[src/rtl/sram_arbiter.sv]
// rtl/sram_arbiter.sv - core/DMA arbiter for the single-port data SRAM
// Optional starvation guard enabled by defining SRAM_ARB_STARVE_EN.
module sram_arbiter #(
   parameter int unsigned STARVE_MAX = 8
) (
   input  logic        clk,
   input  logic        rst,
   input  logic        core_req,
   input  logic        core_we,
   input  logic [3:0]  core_ben,
   input  logic [31:0] core_addr,
   input  logic [31:0] core_din,
   output logic [31:0] core_dout,
   output logic        core_stall,
   input  logic        dma_req,
   input  logic        dma_we,
   input  logic [3:0]  dma_ben,
   input  logic [31:0] dma_addr,
   input  logic [31:0] dma_din,
   output logic        dma_gnt,
   output logic        dma_rvalid,
   output logic [31:0] dma_rdata,
   output logic        sram_cen,
   output logic        sram_wen,
   output logic [3:0]  sram_ben,
   output logic [31:0] sram_addr,
   output logic [31:0] sram_din,
   input  logic [31:0] sram_dout
);

   localparam logic [1:0] OWN_NONE = 2'd0;
   localparam logic [1:0] OWN_CORE = 2'd1;
   localparam logic [1:0] OWN_DMA  = 2'd2;

   if (STARVE_MAX < 1 || STARVE_MAX > 255) begin : g_bad_starve_max
      $error("sram_arbiter: STARVE_MAX must be in 1..255");
   end

   logic [1:0] owner;
   logic [1:0] rd_owner_q, rd_owner_d;
   logic       force_dma;

`ifdef SRAM_ARB_STARVE_EN
   localparam int unsigned CNT_W = $clog2(STARVE_MAX + 1);
   localparam logic [CNT_W-1:0] CNT_MAX = CNT_W'(STARVE_MAX);

   localparam logic [1:0] ST_IDLE  = 2'd0;
   localparam logic [1:0] ST_WAIT  = 2'd1;
   localparam logic [1:0] ST_FORCE = 2'd2;

   logic [1:0]       state_q, state_d;
   logic [CNT_W-1:0] cnt_q, cnt_d;

   assign force_dma  = (state_q == ST_FORCE);
   assign core_stall = force_dma;

   always_comb begin
      cnt_d = cnt_q;
      if (!dma_req || dma_gnt) begin
         cnt_d = '0;
      end else if (cnt_q != CNT_MAX) begin
         cnt_d = cnt_q + 1'b1;
      end

      state_d = state_q;
      case (state_q)
         ST_IDLE: begin
            if (dma_req && !dma_gnt) state_d = ST_WAIT;
         end
         ST_WAIT: begin
            // A grant in the same cycle the limit is hit wins over forcing.
            if (dma_gnt || !dma_req)  state_d = ST_IDLE;
            else if (cnt_q == CNT_MAX) state_d = ST_FORCE;
         end
         ST_FORCE: state_d = ST_IDLE;
         default:  state_d = ST_IDLE;
      endcase
   end

   always_ff @(posedge clk or posedge rst) begin
      if (rst) begin
         state_q <= ST_IDLE;
         cnt_q   <= '0;
      end else begin
         state_q <= state_d;
         cnt_q   <= cnt_d;
      end
   end
`else
   assign force_dma  = 1'b0;
   assign core_stall = 1'b0;
`endif

   // Reset gates the owner so the SRAM is idle for the whole reset window.
   always_comb begin
      owner = OWN_NONE;
      if (!rst) begin
         if (force_dma)     owner = OWN_DMA;
         else if (core_req) owner = OWN_CORE;
         else if (dma_req)  owner = OWN_DMA;
      end
   end

   assign dma_gnt = (owner == OWN_DMA);

   always_comb begin
      sram_cen  = 1'b1;
      sram_wen  = 1'b1;
      sram_ben  = 4'b1111;
      sram_addr = '0;
      sram_din  = '0;
      case (owner)
         OWN_CORE: begin
            sram_cen  = 1'b0;
            sram_wen  = ~core_we;
            sram_ben  = core_ben;
            sram_addr = core_addr;
            sram_din  = core_din;
         end
         OWN_DMA: begin
            sram_cen  = 1'b0;
            sram_wen  = ~dma_we;
            sram_ben  = dma_ben;
            sram_addr = dma_addr;
            sram_din  = dma_din;
         end
         default: ;
      endcase
   end

   always_comb begin
      rd_owner_d = OWN_NONE;
      if (owner == OWN_CORE && !core_we) rd_owner_d = OWN_CORE;
      else if (owner == OWN_DMA && !dma_we) rd_owner_d = OWN_DMA;
   end

   always_ff @(posedge clk or posedge rst) begin
      if (rst) rd_owner_q <= OWN_NONE;
      else     rd_owner_q <= rd_owner_d;
   end

   assign dma_rvalid = (rd_owner_q == OWN_DMA);
   assign dma_rdata  = sram_dout;
   assign core_dout  = sram_dout;

endmodule

[config.mk]
export PLATFORM = asap7
export DESIGN_NAME = sram_arbiter
export DESIGN_NICKNAME = d
export VERILOG_FILES = /design/src/rtl/sram_arbiter.sv
export SDC_FILE = /design/constraint.sdc
export NUM_CORES = 1
export LEC_CHECK = 0
export ABC_CLOCK_PERIOD_IN_PS = 235
export BUFFER_PORTS_ARGS = -buffer_cell BUFx2_ASAP7_75t_R
export CORE_AREA = 1 1 9.7 9.9
export CORNER = TC
export DETAILED_ROUTE_END_ITERATION = 7
export DIE_AREA = 0 0 10.7 10.9
export MAX_ROUTING_LAYER = M5
export PLACE_DENSITY_LB_ADDON = 0.1
export SYNTH_ARGS = -nofsm -noshare
export SYNTH_HDL_FRONTEND = slang
export SYNTH_SLANG_ARGS = --single-unit
[constraint.sdc]
# times in ps, capacitances in fF
create_clock -name clk -period 235 [get_ports clk]
set_clock_uncertainty 15 [all_clocks]
set_input_delay 47 -clock clk [delete_from_list [all_inputs] [get_ports clk]]
set_output_delay 47 -clock clk [all_outputs]
set_load 1 [all_outputs]
After elaboration in Yosys (flattened, before gate mapping):

Cells that the tools add are included.

* bits of input ports: 174
* output and inout bits: 137
* logic and storage cells: 21
* register bits: 2

* muxes and demuxes: 10
* reduce and logical (&&, ||, !) cells: 5
* bitwise operators: 2
* eq/ne operators: 3

Operator list (count)
* $pmux W32 S2: 2
* $mux W2: 5
* $pmux W4 S2: 1
* $eq A2 B2 Y1 const B: 2
* $eq A2 B1 Y1 const B: 1
* $logic_and A1 B1 Y1: 2
* $logic_not A1 Y1: 2
* $not A1 Y1: 2
* $pmux W1 S2: 1
* $reduce_or A2 Y1: 1
* $mux W1: 1

Logic depth before layout (Yosys ltp):

Gate-level depths: netlist (run 1).

* depth after elaboration: 7
* gate-level depth with buffers: 5
* mapped depth without buffers: 3

Worst setup path after synthesis (run 1):

No wires, ideal clock.

* kind: input port to output port
* start point: input core_req
* end point: output sram_addr[0]
* path buffers: 3
* stages on the path: 5
* slack: 10.8 ps
* arrival time: 162.2 ps
* data required time: 173.0 ps
* cell sequence: BUFx6f -> NOR2x1 -> BUFx6f -> BUFx4f -> AO32x1

* word-level cells in the longest chain between the ends: 4

Ends and longest elaborated chain
* from (decl): RTL line 8 `input logic core_req,`
* $mux W2 (*): RTL line 99 `else if (core_req) owner = OWN_CORE;`
* $mux W2 (*): RTL line 97 `if (!rst) begin`
* $eq A2 B2 Y1 or $eq A2 B1 Y1 (tied branches): RTL line 112 `case (owner)`
* $pmux W32 S2 (*): RTL line 112
* to (decl): RTL line 26 `output logic [31:0] sram_addr,`

Every way passes the cells marked *; elsewhere a longest branch is shown, timed or not.

Final worst setup path (run 1):

* start point: input rst
* end point: output sram_wen

* word-level cells in the longest chain between the ends: 3

Ends and longest elaborated chain
* from (decl): RTL line 7 `input logic rst,`
* $mux W2 (*): RTL line 97
* $eq A2 B2 Y1 or $eq A2 B1 Y1 (tied branches): RTL line 112
* $pmux W1 S2 (*): RTL line 112
* to (decl): RTL line 24 `output logic sram_wen,`

Marked as above.

==> metrics.txt, run 1 <==
outcome finished, violations left; failing checks negative setup slack; f_max 4231 MHz; area of the die 116.6 um2; DR WL/cell between 2 and 2.5 um; CTS tree done; Largest regs rd_owner_q: 2 flops; DRT Wirelength 973 um; Biggest register rd_owner_q; synth warn 1; Final Setup Violations 5; Pwr Density around 4700 nW/um2; synthesized flop and latch total 2; First DRT Iteration DRCs 123; FP Rows 32; Maximum Capacitance Violations 0; Slew @ Worst Pin between 60 and 70 ps; Pins Over Slew Limit 0; worst-path maximum fanout 7; Die H 10.90 um; Clock power frac 11.4%; slowest stage delay, CP 25 ps; I/O Buffers roughly 210; Worst EP required ~170 ps; drt drc 0; startpoint types input pin; Seq/Total Area, Yosys 4.190%; final worst path period share 100.6%; Final Hold Fails 0; Max IR drop VDD 903.4 uV; total power roughly 0.00016 W; vias per cell between 6 and 7; Leak 34.33 nW; Detailed Place HPWL 747 um; Synth cell types 19; Final Worst Setup Slack -1.374 ps; Final nets roughly 510; clk slew on worst S/H paths 7 ps; Syn Area/Cell just over 0.1 um2; Min-Delay Path Class input pin to async pin; synth top area cells AO32x1 41%, BUFx2 31%, BUFx12f 8.7%; cell taking the most area after synthesis AO32x1; share of cells above drive strength 1 approximately 76%; max reg flops 2; Top cell by count, worst path BUFx12f; Reg power frac ~4.2%; clk sink count 2; most frequent cell after synthesis BUFx2; H-tree Lvls 1; global placement routability congestion between 0.6 and 0.7; Synth-to-Final Area Change 85.25%; Sw Pwr 0.00005282 W; CTS root buf BUFx2; Fin Hold WS 13.84 ps; arrival time worst endpoint 174 ps; unrepaired setup endpoints after global routing true; Critical Path End Type output pin; sw frac roughly a third; via count approximately 2700; Post-Synthesis Cells approximately 180; diode count 0; CP max stage cell AND3x1; share of flip-flops with an asynchronous set or reset 100.0%; Cell Int Power approximately 0.00011 W; critical path, cell by cell BUFx12f, NOR2x2, BUFx12f, BUFx12f, AND3x1, AOI21x1, BUFx3; TritonCTS Buffers 3; Global Route Usage Sum 12.24%; Die X 10.70 um; relative max-transition margin around four fifths; largest net degree at the start of global routing 50; aggregate global routing overflow 0; total core area around 75 um2; cell area after synthesis between 15 and 20 um2; Post-DRT Antenna Nets 0; TNS Setup -2.830 ps; Yosys top cell area share approximately two fifths; Tmin final 236.4 ps; Starting Density 24.24%; Detailed Routing Iterations Pass 1 3; top post-synthesis cells by count 76 x BUFx2, 64 x AO32x1, 6 x BUFx12f; first-pass GRT wire length 1394 um; vias in the first global route around 2600; ys flop type DFFASRHQNx1; largest buffer count on any clock path 2; critical path class input pin to output pin; Comb power frac 84.4%; num ports around 310
[layout by cell type (no fill, tap or decap)]
cell / instances
BUFx2: 170
AO32x1: 64
BUFx3: 51
BUFx12f: 11
BUFx6f: 7
OR4x1: 4
OA21x2: 4
INVx1: 3
AND2x2: 2
AND3x1: 2
DFFASRHQNx1: 2
TIEHIx1: 2
NOR2x2: 1
INVx4: 1
OAI21x1: 1
NAND2x2: 1
AND2x6: 1
NOR2x1: 1
AOI21x1: 1
TIELOx1: 1
AND2x4: 1
BUFx4: 1
BUFx4f: 1
[stage by stage]
step                      util (%)  instances  worst slack [ps]  cell area, um2
after floorplan                  -        178             10.78           18.14
after global placement       39.20        381            -19.63           29.26
after detailed placement     39.20        381            -19.99           29.26
after CTS                    44.24        396            -3.958           33.02
after global routing         44.90        397            -7.027           33.52
final                        44.90        397            -1.374           33.52
[layout make-up]
type / count / area, um2
tie: 3 / 0.1312
fill: 422 / 41.13
multi-input combinational: 83 / 9.564
inverter: 4 / 0.2187
timing repair buffer: 238 / 20.76
clock buffer: 3 / 0.2187
sequential: 2 / 0.7582
tap: 64 / 1.866
[worst max-delay path: cells and delay by family]
kind,cells,cell delay [ps]
AO/OA/AOI/OAI,1,10
buffers and inverters,4,76
AND/OR/NAND/NOR,2,40
[power by group through the flow]
stage | Sequential, W | Clock [W] | Combinational (W)
floorplan | 0.00000671 | 0 | 0.0000700
global placement | 0.00000672 | 0 | 0.000111
detailed placement | 0.00000671 | 0 | 0.000111
CTS | 0.00000664 | 0.0000185 | 0.000132
global route | 0.00000664 | 0.0000190 | 0.000140
finish | 0.00000664 | 0.0000182 | 0.000134
[cells by family after synthesis]
logic type      share of synthesized area [%]
other cells                            0.4835
buf+inv                                 44.08
flops                                   4.190
compound gates                          44.80
simple gates                            6.446
[path summary, 6_finish.rpt]
path | from | endpoint | slack [ps] | cells after the start
min in group clk | core_we | rd_owner_q[0] | 15 | 2
max in group asynchronous | rst | rd_owner_q[1] | 174 | 3
min | rst | rd_owner_q[0] | 14 | 3
max | rst | sram_wen | -1 | 7
[per-layer routing]
metal  up-vias  global-route usage, %  part of all wire (%)  wire length (um)
M1         956                      -                     -                 -
M2        1242                  18.61                    33               319
M3         294                  15.68                    37               363
M4         207                  5.918                    18               171
M5           0                  6.794                    12               118
M6           0                      -                     0                 0
M7           -                      -                     0                 0
[timing repair]
action	4_1_cts	5_1_grt
setup buffers	3	0
hold buffers	0	0
endpoints found under the setup margin	66	54
pin swaps	22	4
resized for setup	73	9
gates cloned	9	1
Note: power is estimated with default switching activity, not from simulation.
==> run 2: changes to the inputs <==
- ABC_CLOCK_PERIOD_IN_PS: 235 -> 260
- CORE_AREA: 1 1 9.7 9.9 -> unset
- CORE_ASPECT_RATIO: unset -> 1.75
- CORE_MARGIN: unset -> 3
- CORE_UTILIZATION: unset -> 26
- DIE_AREA: 0 0 10.7 10.9 -> unset
- clock period: 235 -> 260 ps (I/O delays scaled with it)
==> run 2 against run 1 <==
  * Clock power shrank 9.9%
  * Cell count rose by 0.25%
  * Critical path type unchanged
  * Worst hold slack better by 6.3 ps
  * Largest cell class unchanged
  * Sequential share of layout area up 0.25 points
  * Critical path depth down 1
  * Clock-buffer cell count stayed put
  * The flow now finishes without violations
  * First-iteration DRC count shrank 33%
  * Combinational power down 23%
  * Wire length increased by 38%
==> metrics.txt, run 2 (synthesis gave the netlist of run 1 again) <==
outcome complete, no violations; gr busiest metal M3; DR WL M4 252 um (+47%); FILL cells 392 (-7.1%); CTS root buf BUFx2; via count 2599 (-3.7%); Post-CTS Hold Buffers 0 (unchanged); Final Hold Fails 0 (unchanged); Inst Count DP 394 (+3.4%); most common cell after layout, fill and taps aside BUFx2; relative max-transition margin 78.57% (-2.4 points); FP Rows 39 (+22%); Starting Density 27.43% (+3.2 points); Global Route Usage Sum 9.256% (-3.0 points); TritonCTS Buffers 3 (unchanged); share of cells above drive strength 1 74.38% (-1.3 points); Detailed Routing Iterations Pass 1 4 (+1); f_max about 3900 MHz; clk sink count 2 (unchanged); Pins Over Slew Limit 0 (unchanged); First DRT Iteration DRCs 82 (-33%); num ports 311 (unchanged); Final Setup Violations 0 (-5); Max IR drop VDD 907.1 uV (+0.41%); Non-Filler Instances 398 (+0.25%); Synth-to-Final Area Change 67.12%; critical path, cell by cell BUFx2, INVx4, AND2x4, BUFx6f, AO32x1, BUFx2; vias in the first global route 2492 (-5.9%); Final nets 496 (-2.6%); I/O Buffers 213 (unchanged); startpoint types input pin; Detailed Place HPWL 1177 um (+58%); Top cell by count, worst path BUFx2; Worst Path Buf+Inv 4 (unchanged); max reg flops 2 (unchanged); largest net degree at the start of global routing 50 (unchanged); total core area 65.96 um2 (-12%); M3 usage 12.32% (-3.4 points); DR WL/cell 3.369 um (+37%); FF/Latch Area 0.7582 um2 (unchanged); CTS tree done; M3 WL 517 um (+42%); Multi-input gate area 9.331 um2 (-2.4%); total power 0.0001257 W (-21%); area of the die 209.6 um2 (+80%); vias per cell 6.530 (-3.9%); Top delay family on crit path buffers and inverters; final worst path period share about 99%; Die H 17.04 um (+56%); commonest non-fill, non-tap cells in the layout 216 x BUFx2, 64 x AO32x1, 6 x BUFx3, 5 x BUFx6f; slowest stage delay, CP 34 ps (+8 ps); placed cell area 29.52 um2 (+0.90%); global placement routability congestion 0.6018 (-0.48%); Largest regs rd_owner_q: 2 flops; clk slew on worst S/H paths 7 ps (about the same); Post-DRT Antenna Nets 0 (unchanged); largest buffer count on any clock path 2 (unchanged); M2 Resource Use GR 11.09% (-7.5 points); unrepaired setup endpoints after global routing true; Biggest register rd_owner_q; WL M2 367 um (+15%); Maximum Capacitance Violations 0 (unchanged); drt drc 0 (unchanged); Critical Path End Type output pin; TNS Setup 0 ps (+2.830 ps); Leak 26.83 nW (-22%); Die X 12.31 um (+15%); GR Util M4 6.968% (+1.1 points); final instance area 30.24 um2 (-9.8%); Tmin final 257.3 ps; Worst EP required 193 ps (+20 ps); Final Worst Setup Slack 2.724 ps (+4.098 ps); worst-path maximum fanout 17 (+10); Place WS -0.8900 ps (+19.10 ps); CP max stage cell AO32x1; DRT Wirelength 1341 um (+38%); H-tree Lvls 1 (unchanged); Pwr Density 4158 nW/um2 (-12%); aggregate global routing overflow 0 (unchanged); arrival time worst endpoint 190 ps (+16 ps); critical path class input pin to output pin; Slew @ Worst Pin 68.58 ps (+7.805 ps); first-pass GRT wire length 1763 um (+26%); Min-Delay Path Class input pin to flip-flop; diode count 0 (unchanged)
## run 2: area by class of cell
class / instances / share of cell area, %
clock buffers: 3 / 0.7232
inverters: 4 / 0.7232
multi-input cells: 82 / 30.86
flip-flops and latches: 2 / 2.507
well taps: 78 / 7.522
tie cells: 3 / 0.4339
repair buffers: 226 / 57.23
## run 2: power breakdown
group	total, W	switching [W]	internal [W]
Combinational	0.000103	0.0000405	0.0000628
Sequential	0.00000600	0.0000000728	0.00000593
Clock	0.0000164	0.00000495	0.0000115
Total	0.000126	0.0000455	0.0000802
## run 2: metrics by stage
stage / util [%] / hold WS [ps]
2_1_floorplan: - / 19.48
3_3_place_gp: 44.76 / 55.30
3_5_place_dp: 44.76 / 54.99
4_1_cts: 45.18 / 19.32
5_1_grt: 45.84 / 20.90
6_report: 45.84 / 20.09
## run 2: final timing paths
check,startpoint,cells past startpoint,to
worst max-delay path,rst,6,sram_addr[28]
worst min-delay path,core_we,2,rd_owner_q[0]
max in group asynchronous,rst,3,rd_owner_q[1]
min in group asynchronous,rst,3,rd_owner_q[1]
## run 2: what timing repair did
| item | in CTS | in global routing |
|---|---|---|
| pin swaps | 0 | 7 |
| setup buffers | 0 | 0 |
| endpoints found under the setup margin | 9 | 49 |
| gates cloned | 0 | 1 |
| gates resized for setup | 1 | 8 |
## run 2: per-layer routing
metal,share of wire (%),vias to the layer above
M1,-,929
M2,27,1168
M3,39,289
M4,19,213
M5,15,0
M6,0,0
M7,0,-
==> run 3: changes to the inputs <==
- ABC_AREA: unset -> 0
- CORE_ASPECT_RATIO: 1.75 -> unset
- HOLD_SLACK_MARGIN: unset -> 5.0
==> run 3 against run 2 <==
  * Sequential power is essentially flat
  * Power shrank 1.2%
  * Combinational power is essentially flat
  * Wire length grew 3.5%
  * Global-route usage grew 0.37 points
  * Die area shrank 1.9%
  * Sequential share of layout area grew 0.076 points
  * Cell count shrank 5.0%
  * Critical endpoint unchanged
==> metrics.txt, run 3 (synthesis gave the netlist of run 1 again) <==
Top delay family on crit path buffers and inverters; Global Route Usage Sum 9.630% (+0.37 points); outcome complete, no violations; final instance area 29.35 um2 (-2.9%); Post-CTS Setup Bufs 0 (unchanged); WL M2 413 um (+13%); Final Setup Violations 0 (unchanged); placed cell area 28.88 um2 (-2.2%); via count 2733 (+5.2%); unrepaired setup endpoints after global routing false; share of cells above drive strength 1 74.21% (-0.16 points); area of the die 205.7 um2 (-1.9%); Final nets 494 (-0.40%); TritonCTS Buffers 3 (unchanged); DR WL/cell 3.672 um (+9.0%); arrival time worst endpoint 188 ps (-2 ps); Maximum Capacitance Violations 0 (unchanged); num ports 311 (unchanged); Worst EP required 193 ps (about the same); Starting Density 26.86% (-0.57 points); vias in the first global route 2454 (-1.5%); H-tree Lvls 1 (unchanged); CP max stage cell AO32x1; Pins Over Slew Limit 0 (unchanged); relative max-transition margin 83.76% (+5.2 points); Multi-input gate area 9.331 um2 (unchanged); Post-DRT Antenna Nets 0 (unchanged); final worst path period share 98.08% (-0.87 points); slowest stage delay, CP 34 ps (about the same); worst-path maximum fanout 24 (+7); drt drc 0 (unchanged); First DRT Iteration DRCs 98 (+20%); vias per cell 7.230 (+11%); final core utilization 43.57% (-2.3 points); aggregate global routing overflow 0 (unchanged); critical path, cell by cell BUFx3, INVx4, AND2x4, BUFx6f, AO32x1, BUFx2; Pwr Density 4231 nW/um2 (+1.8%); first-pass GRT wire length 1817 um (+3.1%); max reg flops 2 (unchanged); Detailed Routing Iterations Pass 1 4 (unchanged); FF/Latch Area 0.7582 um2 (unchanged); diode count 0 (unchanged); most common cell after layout, fill and taps aside BUFx2; largest net degree at the start of global routing 25 (-50%); CTS tree done; Slew @ Worst Pin 51.95 ps (-16.63 ps); FP Rows 30 (-23%); f_max 3921 MHz (+0.89%); Synth-to-Final Area Change 62.21%; Final Hold Fails 0 (unchanged); M3 WL 491 um (-5.0%); Leak 26.17 nW (-2.5%); global placement routability congestion 0.6099 (+1.3%); startpoint types input pin; Critical Path End Type output pin; FILL cells 399 (+1.8%); Largest regs rd_owner_q: 2 flops; Tmin final 255.0 ps (-2.270 ps); Die X 14.34 um (+17%); Min-Delay Path Class input pin to flip-flop; TNS Setup 0 ps (unchanged); DR WL M4 284 um (+13%); total core area 67.36 um2 (+2.1%); critical path class input pin to output pin; I/O Buffers 213 (unchanged); Biggest register rd_owner_q; Post-CTS Hold Buffers 0 (unchanged); commonest non-fill, non-tap cells in the layout 215 x BUFx2, 64 x AO32x1, 5 x BUFx3, 5 x BUFx6f; Max IR drop VDD 875.6 uV (-3.5%); DRT Wirelength 1388 um (+3.5%); Worst Path Buf+Inv 4 (unchanged); CTS root buf BUFx2; clk slew on worst S/H paths 7 ps (about the same); clk sink count 2 (unchanged); largest buffer count on any clock path 2 (unchanged); Detailed Place HPWL 1235 um (+4.9%); Die H 14.34 um (-16%)
==> run 3: repair_timing <==
action / CTS / global route
resized for setup: 6 / 0
hold endpoints to repair: 0 / 0
endpoints found under the setup margin: 46 / 0
==> run 3: worst paths after layout <==
| path | startpoint | slack [ps] | cells past startpoint | endpoint |
|---|---|---|---|---|
| hold / removal | core_we | 20 | 2 | rd_owner_q[0] |
| max in group asynchronous | rst | 185 | 3 | rd_owner_q[0] |
| min in group asynchronous | rst | 25 | 3 | rd_owner_q[1] |
| setup / recovery | rst | 5 | 6 | sram_addr[28] |
==> run 3: final cells by class <==
type	count	share of cell area (%)
multi-input cells	82	31.79
clock buffers	3	0.7452
tie cells	3	0.4471
flip-flops and latches	2	2.583
inverters	4	0.7452
well taps	60	5.961
repair buffers	224	57.73
==> run 3: metrics by stage <==
stage          total power [W]  cells  hold WS, ps  worst slack [ps]
4_1_cts              0.0001261    378        19.21             5.924
3_5_place_dp         0.0001079    374        55.19            -7.001
6_report             0.0001242    378        19.75             4.993
3_3_place_gp         0.0001082    374        54.69            -6.857
2_1_floorplan       0.00006937    178        19.48             25.78
5_1_grt              0.0001311    378        19.04            0.6975
==> run 3: metal layers <==
| metal | vias up | GRT usage (%) | share of wire (%) |
|---|---|---|---|
| M7 | - | - | 0 |
| M6 | 0 | - | 0 |
| M5 | 0 | 5.689 | 14 |
| M4 | 204 | 7.994 | 20 |
| M3 | 322 | 11.56 | 35 |
| M2 | 1282 | 12.20 | 30 |
| M1 | 925 | - | - |
==> run 3: where the power goes <==
group | internal (W) | switching, W
Clock | 0.0000115 | 0.00000479
Combinational | 0.0000615 | 0.0000404
Sequential | 0.00000593 | 0.0000000716
Total | 0.0000789 | 0.0000452
